File: config.mk
export PLATFORM = asap7
export DESIGN_NAME = sync_pulse_gen
export DESIGN_NICKNAME = d
export VERILOG_FILES = /design/src/rtl/sync_pulse_gen.sv
export SDC_FILE = /design/constraint.sdc
export NUM_CORES = 1
export LEC_CHECK = 0
export ABC_AREA = 1
export BUFFER_PORTS_ARGS = -buffer_cell BUFx3_ASAP7_75t_R
export CORE_MARGIN = 1
export CORE_UTILIZATION = 52
export CORNER = TC
export CTS_CLUSTER_SIZE = 20
export DETAILED_ROUTE_END_ITERATION = 12
export GPL_TIMING_DRIVEN = 0
export PLACE_DENSITY = 0.77
export SKIP_LAST_GASP = 1
export SYNTH_ARGS = -nofsm -noshare
export SYNTH_HDL_FRONTEND = slang
export SYNTH_SLANG_ARGS = --single-unit
File: constraint.sdc
# times in ps, capacitances in fF
create_clock -name clk -period 310 [get_ports clk]
set_input_delay 15.5 -clock clk [delete_from_list [all_inputs] [get_ports clk]]
set_output_delay 15.5 -clock clk [all_outputs]
set_load 2 [all_outputs]
File: src/rtl/sync_pulse_gen.sv
// Periodic sync/strobe generator with phase-offset taps, free-run/one-shot/burst
// sequencing, explicit stop and a one-cycle completion pulse.
module sync_pulse_gen #(
  parameter int PERIOD   = 4,
  parameter int PULSE_W  = 1,
  parameter int NUM_TAPS = 2,
  parameter int BURST_W  = 8,
  localparam int CW      = (PERIOD > 1) ? $clog2(PERIOD) : 1
) (
  input  logic                   clk,
  input  logic                   rst,
  input  logic                   en,
  input  logic                   start,
  input  logic                   stop,
  input  logic [1:0]             mode,
  input  logic [BURST_W-1:0]     burst_len,
  input  logic [NUM_TAPS*CW-1:0] tap_offset,
  output logic                   sync,
  output logic [NUM_TAPS-1:0]    tap,
  output logic [CW-1:0]          phase,
  output logic                   busy,
  output logic                   done
);

  typedef enum logic {IDLE, RUN} state_t;

  localparam logic [CW-1:0] LAST_PHASE = CW'(PERIOD - 1);
  localparam logic [CW-1:0] PW         = CW'(PULSE_W);
  localparam logic [1:0]    MODE_ONE   = 2'd1;
  localparam logic [1:0]    MODE_BURST = 2'd2;

  state_t               state, nxt_state;
  logic [CW-1:0]        phase_q, nxt_phase;
  logic [BURST_W-1:0]   pcount, nxt_pcount;
  logic [1:0]           mode_q, nxt_mode;
  logic [BURST_W-1:0]   blen_q, nxt_blen;
  logic                 done_q, nxt_done;
  logic                 sync_q, sync_nxt;
  logic [NUM_TAPS-1:0]  tap_q, tap_nxt;
  logic [BURST_W-1:0]   blen_eff;
  logic                 burst_last;
  logic                 terminate;

  // A burst length of zero behaves like one; the +1 compare is widened so a
  // saturated period count can never alias back to a small burst length.
  always_comb begin
    blen_eff   = (blen_q == '0) ? BURST_W'(1) : blen_q;
    burst_last = ({1'b0, pcount} + 1'b1) == {1'b0, blen_eff};
    case (mode_q)
      MODE_ONE:   terminate = 1'b1;
      MODE_BURST: terminate = burst_last;
      default:    terminate = 1'b0;
    endcase
  end

  // Next-state decode; start beats stop, stop beats the wrap-time termination.
  always_comb begin
    nxt_state  = state;
    nxt_phase  = phase_q;
    nxt_pcount = pcount;
    nxt_mode   = mode_q;
    nxt_blen   = blen_q;
    nxt_done   = 1'b0;
    if (start) begin
      nxt_state  = RUN;
      nxt_phase  = '0;
      nxt_pcount = '0;
      nxt_mode   = mode;
      nxt_blen   = burst_len;
    end else if (stop) begin
      nxt_state = IDLE;
      nxt_phase = '0;
    end else if (state == RUN) begin
      if (phase_q == LAST_PHASE) begin
        nxt_phase = '0;
        if (terminate) begin
          nxt_state = IDLE;
          nxt_done  = 1'b1;
        end else if (pcount != '1) begin
          nxt_pcount = pcount + 1'b1;
        end
      end else begin
        nxt_phase = phase_q + 1'b1;
      end
    end
  end

  // Strobes are decoded one cycle early from the next state so they leave a flop.
  always_comb begin
    tap_nxt  = '0;
    sync_nxt = (nxt_state == RUN) && (nxt_phase < PW);
    for (int i = 0; i < NUM_TAPS; i++) begin
      tap_nxt[i] = (nxt_state == RUN) && (nxt_phase == tap_offset[i*CW +: CW]);
    end
  end

  always_ff @(posedge clk or posedge rst) begin
    if (rst) begin
      state   <= IDLE;
      phase_q <= '0;
      pcount  <= '0;
      mode_q  <= '0;
      blen_q  <= '0;
      done_q  <= 1'b0;
      sync_q  <= 1'b0;
      tap_q   <= '0;
    end else if (en) begin
      state   <= nxt_state;
      phase_q <= nxt_phase;
      pcount  <= nxt_pcount;
      mode_q  <= nxt_mode;
      blen_q  <= nxt_blen;
      done_q  <= nxt_done;
      sync_q  <= sync_nxt;
      tap_q   <= tap_nxt;
    end
  end

  assign sync  = sync_q;
  assign tap   = tap_q;
  assign phase = phase_q;
  assign busy  = (state == RUN);
  assign done  = done_q;

endmodule

Yosys cells after proc, flatten, opt, wreduce, memory -nomap -nowiden:

Cells that the tools add are included.
Widths: inputs -> output; s select.

* add/subtract/negate cells: 3
* magnitude comparators: 1
* equality and inequality tests: 9
* mux-type cells: 22
* reduce and logical (&&, ||, !) cells: 9

Operator list (number)
* $mux 8: 7
* $mux 1: 10
* $add 8x1->9 const B: 1
* $eq 9x8->1: 1
* $add 8x1->8 const B: 1
* $logic_not 8->1: 1
* $mux 2: 4
* $ne 8x8->1 const B: 1
* $reduce_and 6->1: 1
* $reduce_bool 2->1: 3
* $eq 2x2->1: 2
* $eq 2x2->1 const B: 2
* $ne 2x2->1 const B: 2
* $logic_and 1x1->1: 3
* $add 2x1->2 const B: 1
* $eq 2x1->1 const B: 1
* $lt 2x1->1 const B: 1
* $pmux 1 s2: 1
* $reduce_and 2->1: 1

* register bits after elaboration: 25
* input port bits: 19
* output and inout bits: 7

Depth between registers and ports, before layout:

Gate-level depths: netlist of the first run.

* depth in word-level cells: 10
* depth in mapped cells: 13

Worst setup path before layout of the first run:

OpenSTA, ideal clock, no wires.

* path kind: reg-to-reg
* start point: register pcount[1]
* end point: register pcount[5]
* setup time: 28.3 ps
* arrival time: 327.7 ps
* slack: -46.0 ps
* cell stages (with the launch flop): 13
* buffers on the path: 1
* clock period less this slack: 356.0 ps
* cells stage by stage: DFFASRHQNx1 > NOR2x2 > NAND2x2 > INVx4 > NAND2x2 > NAND2x2 > XOR2x1 > NAND3x1 > OAI21x1 > OAI21x1 > BUFx6f > NAND2x1 > OAI21x1

* longest elaborated chain between the ends: 7
* elaborated cells on any way between the ends: 14

Ends and longest elaborated chain
* from (decl): RTL line 34 `logic [BURST_W-1:0] pcount, nxt_pcount;`
* from (signal assigned): RTL line 110 `pcount <= nxt_pcount;`
* parallel branches: the longest is 7 deep, another holds $add 8x1->9

Parallel ways; which one is timed is not known. The select of a mux whose other input is x is not followed.
A chain may end at the register's enable or synchronous reset.

Worst setup path after layout of the first run:

* start point: register pcount[0]
* end point: register pcount[3]

The elaborated chain is that of the path after synthesis.

==> impl_results.md, run 1 <==
* Hold Vio Cnt, Final at 0
* Mapped Cells at 199
* Row count at 25
* Setup violators final at 12
* CTS tree: done
* Die Y at 9.024 µm
* Cell depth of the worst flop-to-flop path at 14
* Most common cell after layout, fill and taps aside: BUFx3
* Kind of critical path: reg2reg
* Final ANT Viol Nets at 0
* Register bit count reported by yosys at 25
* Total Routing Usage GR at 8.100%
* Slew headroom at 31.97%
* Worst-path clk slew at 43 ps
* Register area share after synthesis at ~37%
* Hold endpoint: tap[0]
* Yosys cell types at 24
* Port bufs at 25
* GP Congestion at 0.4917
* # DRC at 0
* Max cap viols at 0
* Top Usage Layer GRT: M3
* Pwr Density at ~5400 nW/µm²
* Vias/cell at 5.717
* Complex-gate fraction of the synthesized area at between 10% and 20%
* Routed len/inst at 1.428 µm
* Layout fillers at around 260
* Syn avg cell area at roughly 0.13 µm²
* CP startpoint kind: register
* Core area at about 47 µm²
* Synth warn at 1
* Peak VDD IR at approximately 1.7 mV
* Commonest cells after routing, fill and taps aside: 42 x BUFx3, 31 x INVx1, 25 x DFFASRHQNx1, 25 x TIEHIx1, 24 x BUFx2
* Max clock buf depth at 2
* Final Util at roughly 73%
* Largest family of logic cells by synthesized area: simple AND/OR/NAND/NOR gates
* Number of global-route vias before repair at 1897
* DIE AREA at approximately 81 µm²
* Gr ovfl total at 0
* Leak at 27.38 nW
* Worst Setup End Kind: register
* Starting Density at 54.57%
* R2R Path End: pcount[3]
* Global-route wire length before repair at between 800 and 900 µm
* Reg2Reg Setup Slack at -26 ps
* DR WL M3 at 250 µm
* Total Routed Length at about 480 µm
* Worst Path Required at ~340 ps
* Post-synthesis adder-cell area fraction at 0%
* Setup Skew at 4.713 ps
* R2R Path Start: pcount[0]
* Max-slew violations at 0
* Crit path arrival time at 370 ps
* M2 global-route usage at between 10% and 20%
* Simple-Gate Fraction of Synth Area at 30.74%
* Final #Nets at 309
* M4 wire len at 36 µm
* Antenna diode count at 0
* Hold wc startpoint: tap_offset[0]
* Critical path peak fanout at 5
* Violated checks: negative setup slack
* Starting DRT DRC Count at 29
* Largest net degree at the start of global routing at 26
* FMAX at 2978 MHz
* M4 GRT Util at 2.083%
* Vias at 1938
* Die X at between 9 and 10 µm
* Total CTS buffers at 3
* Hold path cells at 4
* Status: finished with violations
* Clock latency on the worst-skew pair at 51 ps
* H-tree depth at 1
* GR Util M3 at between 10% and 20%
* Root buffer cell: BUFx2
* CTS sink count at 25
* Tcrit/Tclk final at 108.3%
* Syn-to-layout area delta at 33.01%
* Io pins at 26
* XOR/XNOR Fraction of Synth Area at 4.489%
* Crit path time final at 335.8 ps
* Fraction of layout cells with a size suffix above 1 at about 34%
* RSZ-0062 raised after global routing: yes
* Mapped Area at 25.66 µm²
* Final HPWL DP at 337.1 µm
* Hold crit path type: in2reg
* Worst Slack Setup Final at -25.81 ps
* Hold Slack at ~2.2 ps
* WL M2 at 175 µm
* Worst slew pin tran at about 220 ps
* DRT Pass-1 Iters at 4
-- kinds of logic after synthesis --
logic type	after synthesis
buffers and inverters	39
xor gates and xnor gates	7
other	1
and+or+nand+nor	80
DFF	25
AOI/OAI and AO/OA	47
-- stage by stage --
| step | std cells | instance area [µm²] | setup TNS [ps] | setup WS (ps) | total power [W] |
|---|---|---|---|---|---|
| 6_report | 339 | 34.13 | -218.4 | -25.81 | 0.0001860 |
| 5_1_grt | 339 | 34.13 | -391.3 | -40.70 | 0.0001921 |
| 4_1_cts | 336 | 33.85 | -230.2 | -25.36 | 0.0001860 |
| 3_5_place_dp | 298 | 30.53 | -592.6 | -72.39 | 0.0001400 |
| 3_3_place_gp | 298 | 30.53 | -576.7 | -71.70 | 0.0001395 |
| 2_1_floorplan | 223 | 26.89 | -288.5 | -45.27 | 0.0001262 |
-- cell usage after synthesis --
library cell  instances  share of area [%]
NAND3x1               6                3.8
INVx4                 1               0.34
AND2x2                7                2.4
DFFASRHQNx1          25                 37
AO21x1               14                4.8
BUFx6f                2                1.1
NOR2x2                1               0.57
BUFx2                 3               0.85
XOR2x2                3                1.9
AND3x1               11                3.8
OR3x1                 3                1.0
NOR3x1                3                1.9
AO22x1                1               0.51
NOR2x1               22                7.5
NAND2x2               3                1.7
OA211x2               1               0.45
NAND2x1              24                8.2
INVx1                33                5.6
XOR2x1                2                1.4
AOI21x1               8                3.6
TIEHIx1               1               0.17
OA21x2                2               0.80
XNOR2x2               2                1.3
OAI21x1              21                9.5
-- worst max-delay path: stages (launching register included) --
cell         delay (ps)
DFFASRHQNx1          68
BUFx6f               23
NOR2x2               19
NAND2x2              21
BUFx3                24
NOR2x1               10
OAI21x1              11
NAND2x1              16
NOR2x1               15
NAND3x1              20
OAI21x1              17
OAI21x1              25
BUFx6f               27
NAND2x1              12
OAI21x1               9
-- cell type report --
| type | count | area [µm²] | share of cell area (%) |
|---|---|---|---|
| Tap cell | 50 | 1.458 | 4.272 |
| Tie cell | 25 | 1.094 | 3.204 |
| Timing Repair Buffer | 62 | 5.351 | 15.68 |
| Multi-Input combinational cell | 134 | 14.39 | 42.16 |
| Sequential cell | 25 | 9.477 | 27.77 |
| Buffer | 5 | 0.5103 | 1.495 |
| Clock buffer | 4 | 0.2916 | 0.8543 |
| Inverter | 34 | 1.560 | 4.571 |
-- how the worst max path moves through the flow --
stage,start,endpoint,slack (ps),depth (start not counted)
after floorplan,pcount[1],pcount[5],-45,12
after global placement,pcount[1],pcount[5],-72,12
after detailed placement,pcount[1],pcount[5],-72,12
after CTS,pcount[2],pcount[6],-25,12
after global routing,pcount[0],pcount[3],-41,13
final,pcount[0],pcount[3],-26,14
-- per-layer routing --
metal / vias up / part of all wire (%)
M1: 780 / -
M2: 1048 / 36
M3: 88 / 52
M4: 22 / 7.4
M5: 0 / 4.5
M6: 0 / 0
M7: - / 0
-- report_power, final --
part           total (W)  switching [W]  leakage (nW)  internal (W)
logic          0.0000632      0.0000341          23.2     0.0000291
registers      0.0000804     0.00000703          3.93     0.0000733
clock network  0.0000424      0.0000292         0.273     0.0000132
total           0.000186      0.0000703          27.4      0.000116
-- sequential cells by signal (all words and copies together), names as in the netlist --
| signal | count |
|---|---|
| mode_q | 2 |
| sync | 1 |
| tap | 2 |
| blen_q | 8 |
| done | 1 |
| pcount | 8 |
| phase | 2 |
| busy | 1 |
-- timing repair --
action                                  CTS  global route
cloned                                    1             0
pin swaps                                10             1
endpoints found under the setup margin   12            13
hold buffers                             17             0
gates resized for setup                   6             1
endpoints found under the hold margin    13             0
setup buffers                            16             3
Note: power is estimated with default switching activity, not from simulation.
==> run 2: changes to the inputs <==
--- a/config.mk
+++ b/config.mk
@@ -14,6 +14,7 @@
 export DETAILED_ROUTE_END_ITERATION = 12
 export GPL_TIMING_DRIVEN = 0
 export PLACE_DENSITY = 0.77
+export REMOVE_ABC_BUFFERS = 1
 export SKIP_LAST_GASP = 1
 export SYNTH_ARGS = -nofsm -noshare
 export SYNTH_HDL_FRONTEND = slang
==> run 2 against run 1 <==
First-iteration DRC count rose by 69%. Fmax fell by 3.7%. Largest power group unchanged. The run still ends with negative setup slack unresolved. Utilization rose by 0.74 points. Highest routed layer unchanged.
==> impl_results.md, run 2 (synthesis gave the netlist of run 1 again) <==
* Status: finished with violations
* Violated checks: negative setup slack
* H-tree depth at 1 (unchanged)
* Total CTS buffers at 3 (unchanged)
* Die Y at 9.024 µm (unchanged)
* Setup Skew at 6.821 ps (+2.108 ps)
* Die X at 9.024 µm (unchanged)
* Highest metal used: M5
* Root buffer cell: BUFx2
* Max-slew violations at 0 (unchanged)
* Max clock buf depth at 2 (unchanged)
* Kind of critical path: reg2reg
* GP Congestion at 0.5091 (+3.5%)
* Max cap viols at 0 (unchanged)
* Final HPWL DP at 333.9 µm (-0.95%)
* Slew headroom at 32.95% (+0.98 points)
* Port bufs at 25 (unchanged)
* # DRC at 0 (unchanged)
* Worst-path clk slew at 49 ps (+6 ps)
* Tcrit/Tclk final at 112.4% (+4.1 points)
* Core area at 47.02 µm² (unchanged)
* CP Cell Sequence: NOR2x2 > NAND2x2 > OAI21x1 > INVx1 > OAI21x1 > NAND2x1 > NAND3x1 > OAI21x1 > OAI21x1 > BUFx6f > BUFx6f > OAI21x1
* Crit path time final at 348.5 ps (+12.73 ps)
* Buf/Inv on CP at 3 (unchanged)
* Total Routed Length at 523 µm (+8.1%)
* Pre-CTS setup slack at -112.3 ps (-39.87 ps)
* CTS tree: done
* Vias/cell at 5.739 (+0.39%)
* Clock latency on the worst-skew pair at 54 ps (+3 ps)
* Largest net degree at the start of global routing at 26 (unchanged)
* Hold crit path type: in2reg
* Worst Slack Setup Final at -38.54 ps (-12.73 ps)
* CTS sink count at 25 (unchanged)
* Starting Density at 54.57% (unchanged)
* DIE AREA at 81.43 µm² (unchanged)
* DRT Pass-1 Iters at 2 (-2)
* Gr ovfl total at 0 (unchanged)
* Final Util at 73.33% (+0.74 points)
* Syn-to-layout area delta at 34.37%
* Hold Vio Cnt, Final at 0 (unchanged)
* Worst slew pin tran at 214.6 ps (-3.136 ps)
* Total Routing Usage GR at 8.817% (+0.72 points)
* Starting DRT DRC Count at 49 (+69%)
* FMAX at 2869 MHz (-3.7%)
* Io pins at 26 (unchanged)
* Final ANT Viol Nets at 0 (unchanged)
* Routed len/inst at 1.516 µm (+6.2%)
* Global-route wire length before repair at 876 µm (+6.3%)
* Leak at 27.33 nW (-0.17%)
* Worst Path Required at 342 ps (-2 ps)
* Number of global-route vias before repair at 1932 (+1.8%)
* Critical path peak fanout at 7 (+2)
* RSZ-0062 raised after global routing: yes
* Most common cell after layout, fill and taps aside: BUFx3
* DR WL M3 at 268 µm (+7.2%)
* CP startpoint kind: register
* Max incr delay on CP at 85 ps (+17 ps)
* Crit path arrival time at 381 ps (+11 ps)
* Slowest cell on crit path: DFFASRHQNx1
* Peak VDD IR at 2.014 mV (+16%)
* Commonest cells after routing, fill and taps aside: 44 x BUFx3, 32 x INVx1, 28 x BUFx2, 25 x DFFASRHQNx1, 25 x TIEHIx1
* Fraction of layout cells with a size suffix above 1 at 34.92% (+1.0 points)
* Final #Nets at 315 (+1.9%)
* WL M2 at 189 µm (+8.0%)
* Antenna diode count at 0 (unchanged)
* Pwr Density at 5534 nW/µm² (+1.6%)
* Vias at 1980 (+2.2%)
* Top flop regs: blen_q (8), pcount (8)
* M4 wire len at 46 µm (+28%)
* Worst Setup End Kind: register
* Layout fillers at 216 (-18%)
* Setup violators final at 12 (unchanged)
* Row count at 25 (unchanged)
* Crit path top cell by count: OAI21x1
* CP top delay family: simple AND/OR/NAND/NOR gates
run 2: layout make-up:
| cell class | instances | area (µm²) | share of cell area (%) |
|---|---|---|---|
| Clock buffer | 3 | 0.2187 | 0.6342 |
| Tap cell | 50 | 1.458 | 4.228 |
| Timing Repair Buffer | 73 | 6.255 | 18.14 |
| Tie cell | 25 | 1.094 | 3.171 |
| Sequential cell | 25 | 9.477 | 27.48 |
| Inverter | 34 | 1.545 | 4.482 |
| Multi-Input combinational cell | 134 | 14.35 | 41.61 |
| Clock inverter | 1 | 0.08748 | 0.2537 |
run 2: per-stage QoR:
stage	area [µm²]	std cells	TNS (ps)	total power (W)	hold slack, ps
global route	34.48	345	-520.3	0.0001977	0.9168
floorplan	26.20	218	-709.6	0.0001239	11.87
CTS	34.31	343	-295.4	0.0001899	2.311
detailed placement	29.85	293	-1090	0.0001386	37.30
global placement	29.85	293	-1048	0.0001382	37.67
finish	34.48	345	-385.0	0.0001908	2.267
run 2: routing by layer:
layer,vias up,GRT usage (%)
M4,19,2.083
M3,106,18.26
M7,-,0
M5,0,3.326
M1,792,-
M2,1063,19.20
M6,0,0
run 2: final timing paths:
kind                              start        end  slack (ps)  depth (start not counted)
max reg2reg                   pcount[2]  pcount[7]         -39                         12
min                        burst_len[7]  blen_q[7]           2                          4
max                           pcount[2]  pcount[7]         -39                         12
min in group asynchronous           rst  pcount[2]           9                          2
max in group asynchronous           rst  blen_q[7]         265                          2
min reg2reg                   pcount[7]  pcount[7]          60                          1
run 2: timing repair:
item                       CTS  global route
gates resized for setup     10             1
cloned                       1             0
pin swaps                   10             8
setup endpoints to repair   13            13
hold buffers                24             1
hold endpoints to repair    14             1
setup buffers               21             1
run 2: power breakdown:
group	internal, W	leakage [nW]	switching, W
Clock	0.0000117	0.307	0.0000320
Sequential	0.0000733	3.93	0.00000705
Combinational	0.0000316	23.1	0.0000351
Total	0.000117	27.3	0.0000742
run 2: worst reg2reg max path, stage by stage, from the launching register on:
cell,delay (ps)
DFFASRHQNx1,85
NOR2x2,29
NAND2x2,31
OAI21x1,22
INVx1,16
OAI21x1,12
NAND2x1,18
NAND3x1,17
OAI21x1,18
OAI21x1,19
BUFx6f,29
BUFx6f,20
OAI21x1,11
==> run 3: changes to the inputs <==
--- a/config.mk
+++ b/config.mk
@@ -6,14 +6,15 @@
 export NUM_CORES = 1
 export LEC_CHECK = 0
 export ABC_AREA = 1
-export BUFFER_PORTS_ARGS = -buffer_cell BUFx3_ASAP7_75t_R
+export CORE_ASPECT_RATIO = 1.4
 export CORE_MARGIN = 1
-export CORE_UTILIZATION = 52
+export CORE_UTILIZATION = 57
 export CORNER = TC
 export CTS_CLUSTER_SIZE = 20
 export DETAILED_ROUTE_END_ITERATION = 12
+export DONT_BUFFER_PORTS = 1
 export GPL_TIMING_DRIVEN = 0
-export PLACE_DENSITY = 0.77
+export PLACE_DENSITY = 0.78
 export REMOVE_ABC_BUFFERS = 1
 export SKIP_LAST_GASP = 1
 export SYNTH_ARGS = -nofsm -noshare
==> run 3 against run 2 <==
The flow still finishes with violations (negative setup slack). Clock skew is 2.4 ps lower. Sequential power hardly changed. Fmax increased by 0.57%. Wire length fell by 0.57%. Setup slack better by 2.0 ps. Total power shrank 3.0%. Critical path type unchanged.
==> impl_results.md, run 3 (synthesis gave the netlist of run 1 again) <==
* Root buffer cell: BUFx2
* Syn-to-layout area delta at 30.06%
* Final #Nets at 301 (-4.4%)
* Clock latency on the worst-skew pair at 50 ps (-3 ps)
* Critical path peak fanout at 5 (-2)
* Violated checks: negative setup slack
* Port bufs at 0 (-100%)
* Max-slew violations at 0 (unchanged)
* Max incr delay on CP at 77 ps (-8 ps)
* CP startpoint kind: register
* Vias at 1876 (-5.3%)
* Kind of critical path: reg2reg
* Crit path time final at 346.6 ps (-1.967 ps)
* CTS sink count at 25 (unchanged)
* Setup violators final at 12 (unchanged)
* Commonest cells after routing, fill and taps aside: 40 x BUFx2, 32 x INVx1, 25 x DFFASRHQNx1, 25 x TIEHIx1
* Hold crit path type: in2reg
* Area after DPL at 27.89 µm² (-6.5%)
* Die Y at 9.938 µm (+10%)
* Antenna diode count at 0 (unchanged)
* Vias/cell at 5.534 (-3.6%)
* Top flop regs: blen_q (8), pcount (8)
* Peak VDD IR at 2.963 mV (+47%)
* M4 wire len at 40 µm (-13%)
* Routed len/inst at 1.534 µm (+1.2%)
* Worst Setup End Kind: register
* FMAX at 2885 MHz (+0.57%)
* Design Area, Final at 33.37 µm² (-3.2%)
* Worst Path Required at 344 ps (about the same)
* H-tree depth at 1 (unchanged)
* Core area at 43.97 µm² (-6.5%)
* Final ANT Viol Nets at 0 (unchanged)
* CP Cell Sequence: NOR2x2 > NAND2x2 > BUFx3 > NOR2x1 > OAI21x1 > NAND2x1 > NOR2x1 > NAND3x1 > OAI21x1 > OAI21x1 > BUFx6f > BUFx6f > OAI21x1
* WL M2 at 150 µm (-21%)
* Total Routed Length at 520 µm (-0.57%)
* Pre-CTS setup slack at -118.0 ps (-5.715 ps)
* Most common cell after layout, fill and taps aside: BUFx2
* Tcrit/Tclk final at 111.8% (-0.63 points)
* Number of global-route vias before repair at 1908 (-1.2%)
* Max cap viols at 0 (unchanged)
* Total CTS buffers at 3 (unchanged)
* Worst slew pin tran at 217.0 ps (+2.422 ps)
* Crit path arrival time at 380 ps (about the same)
* DR WL M3 at 311 µm (+16%)
* Fraction of layout cells with a size suffix above 1 at 32.03% (-2.9 points)
* Io pins at 26 (unchanged)
* DRT Pass-1 Iters at 4 (+2)
* Crit path top cell by count: OAI21x1
* Final HPWL DP at 323.3 µm (-3.2%)
* Die X at 7.670 µm (-15%)
* GP Congestion at 0.5297 (+4.0%)
* Leak at 25.51 nW (-6.7%)
* Final Util at 75.90% (+2.6 points)
* CTS tree: done
* Total Routing Usage GR at 8.849% (+0.032 points)
* Setup Skew at 4.389 ps (-2.432 ps)
* Slowest cell on crit path: DFFASRHQNx1
* Starting DRT DRC Count at 34 (-31%)
* RSZ-0062 raised after global routing: yes
* Status: finished with violations
* Slew headroom at 32.20% (-0.76 points)
* Largest net degree at the start of global routing at 26 (unchanged)
* Gr ovfl total at 0 (unchanged)
* Pwr Density at 5546 nW/µm² (+0.21%)
* Worst-path clk slew at 42 ps (-7 ps)
* Hold Vio Cnt, Final at 0 (unchanged)
* Worst Slack Setup Final at -36.57 ps (+1.967 ps)
* # DRC at 0 (unchanged)
* Max clock buf depth at 2 (unchanged)
* Global-route wire length before repair at 856 µm (-2.3%)
* Starting Density at 58.36% (+3.8 points)
* DIE AREA at 76.22 µm² (-6.4%)
* Row count at 29 (+16%)
## run 3: changes by cell type in the layout (fill, tap and decap cells not counted)
cell	previous run	this run
INVx4	2	1
BUFx2	28	40
NAND2x1	22	21
BUFx3	44	19
NAND2x2	5	6
## run 3: area by class of cell
cell class	instances	area, µm²
Clock buffer	4	0.2916
Fill cell	209	10.60
Inverter	34	1.545
Multi-Input combinational cell	134	14.41
Sequential cell	25	9.477
Tap cell	58	1.691
Tie cell	25	1.094
Timing Repair Buffer	59	4.870
## run 3: routing by layer
layer  track usage [%]  up-vias  share of wire, %
M1                   -      763                 -
M2               15.19      989                29
M3               22.09      101                60
M4               2.075       23               7.7
M5               2.602        0               3.5
M6                   0        0                 0
M7                   0        -                 0
## run 3: final timing paths
check / endpoint / slack [ps] / cells after the start / from
worst max-delay path: pcount[2] / -37 / 13 / pcount[0]
worst min-delay path: done / 2 / 4 / stop
worst max register to register: pcount[2] / -37 / 13 / pcount[0]
worst min register to register: pcount[7] / 61 / 1 / pcount[7]
max in group asynchronous: blen_q[5] / 260 / 2 / rst
min in group asynchronous: pcount[7] / 15 / 2 / rst
## run 3: per-stage QoR
stage | total power, W | TNS (ps) | std cells | hold WS (ps)
after floorplan | 0.0001239 | -709.6 | 218 | 11.87
after global placement | 0.0001280 | -1095 | 276 | 13.57
after detailed placement | 0.0001286 | -1158 | 276 | 13.63
after CTS | 0.0001835 | -361.1 | 335 | 1.118
after global routing | 0.0001908 | -507.2 | 339 | 1.674
final | 0.0001851 | -364.7 | 339 | 1.997
## run 3: report_power, final
part	internal, W	leakage [nW]	switching (W)
sequential	0.0000734	3.93	0.00000709
clock	0.0000132	0.273	0.0000289
combinational	0.0000274	21.3	0.0000350
## run 3: critical path, delay by kind of cell (launching register included)
kind,cells,cell delay [ps]
simple gates,6,112
flops,1,77
compound gates,4,67
buf+inv,3,71
## run 3: repair_timing
action | in CTS | in global routing
resized for setup | 8 | 3
pin swaps | 11 | 10
gates cloned | 1 | 0
setup buffers | 18 | 4
hold buffers | 36 | 0
hold endpoints to repair | 33 | 0
setup endpoints to repair | 13 | 13
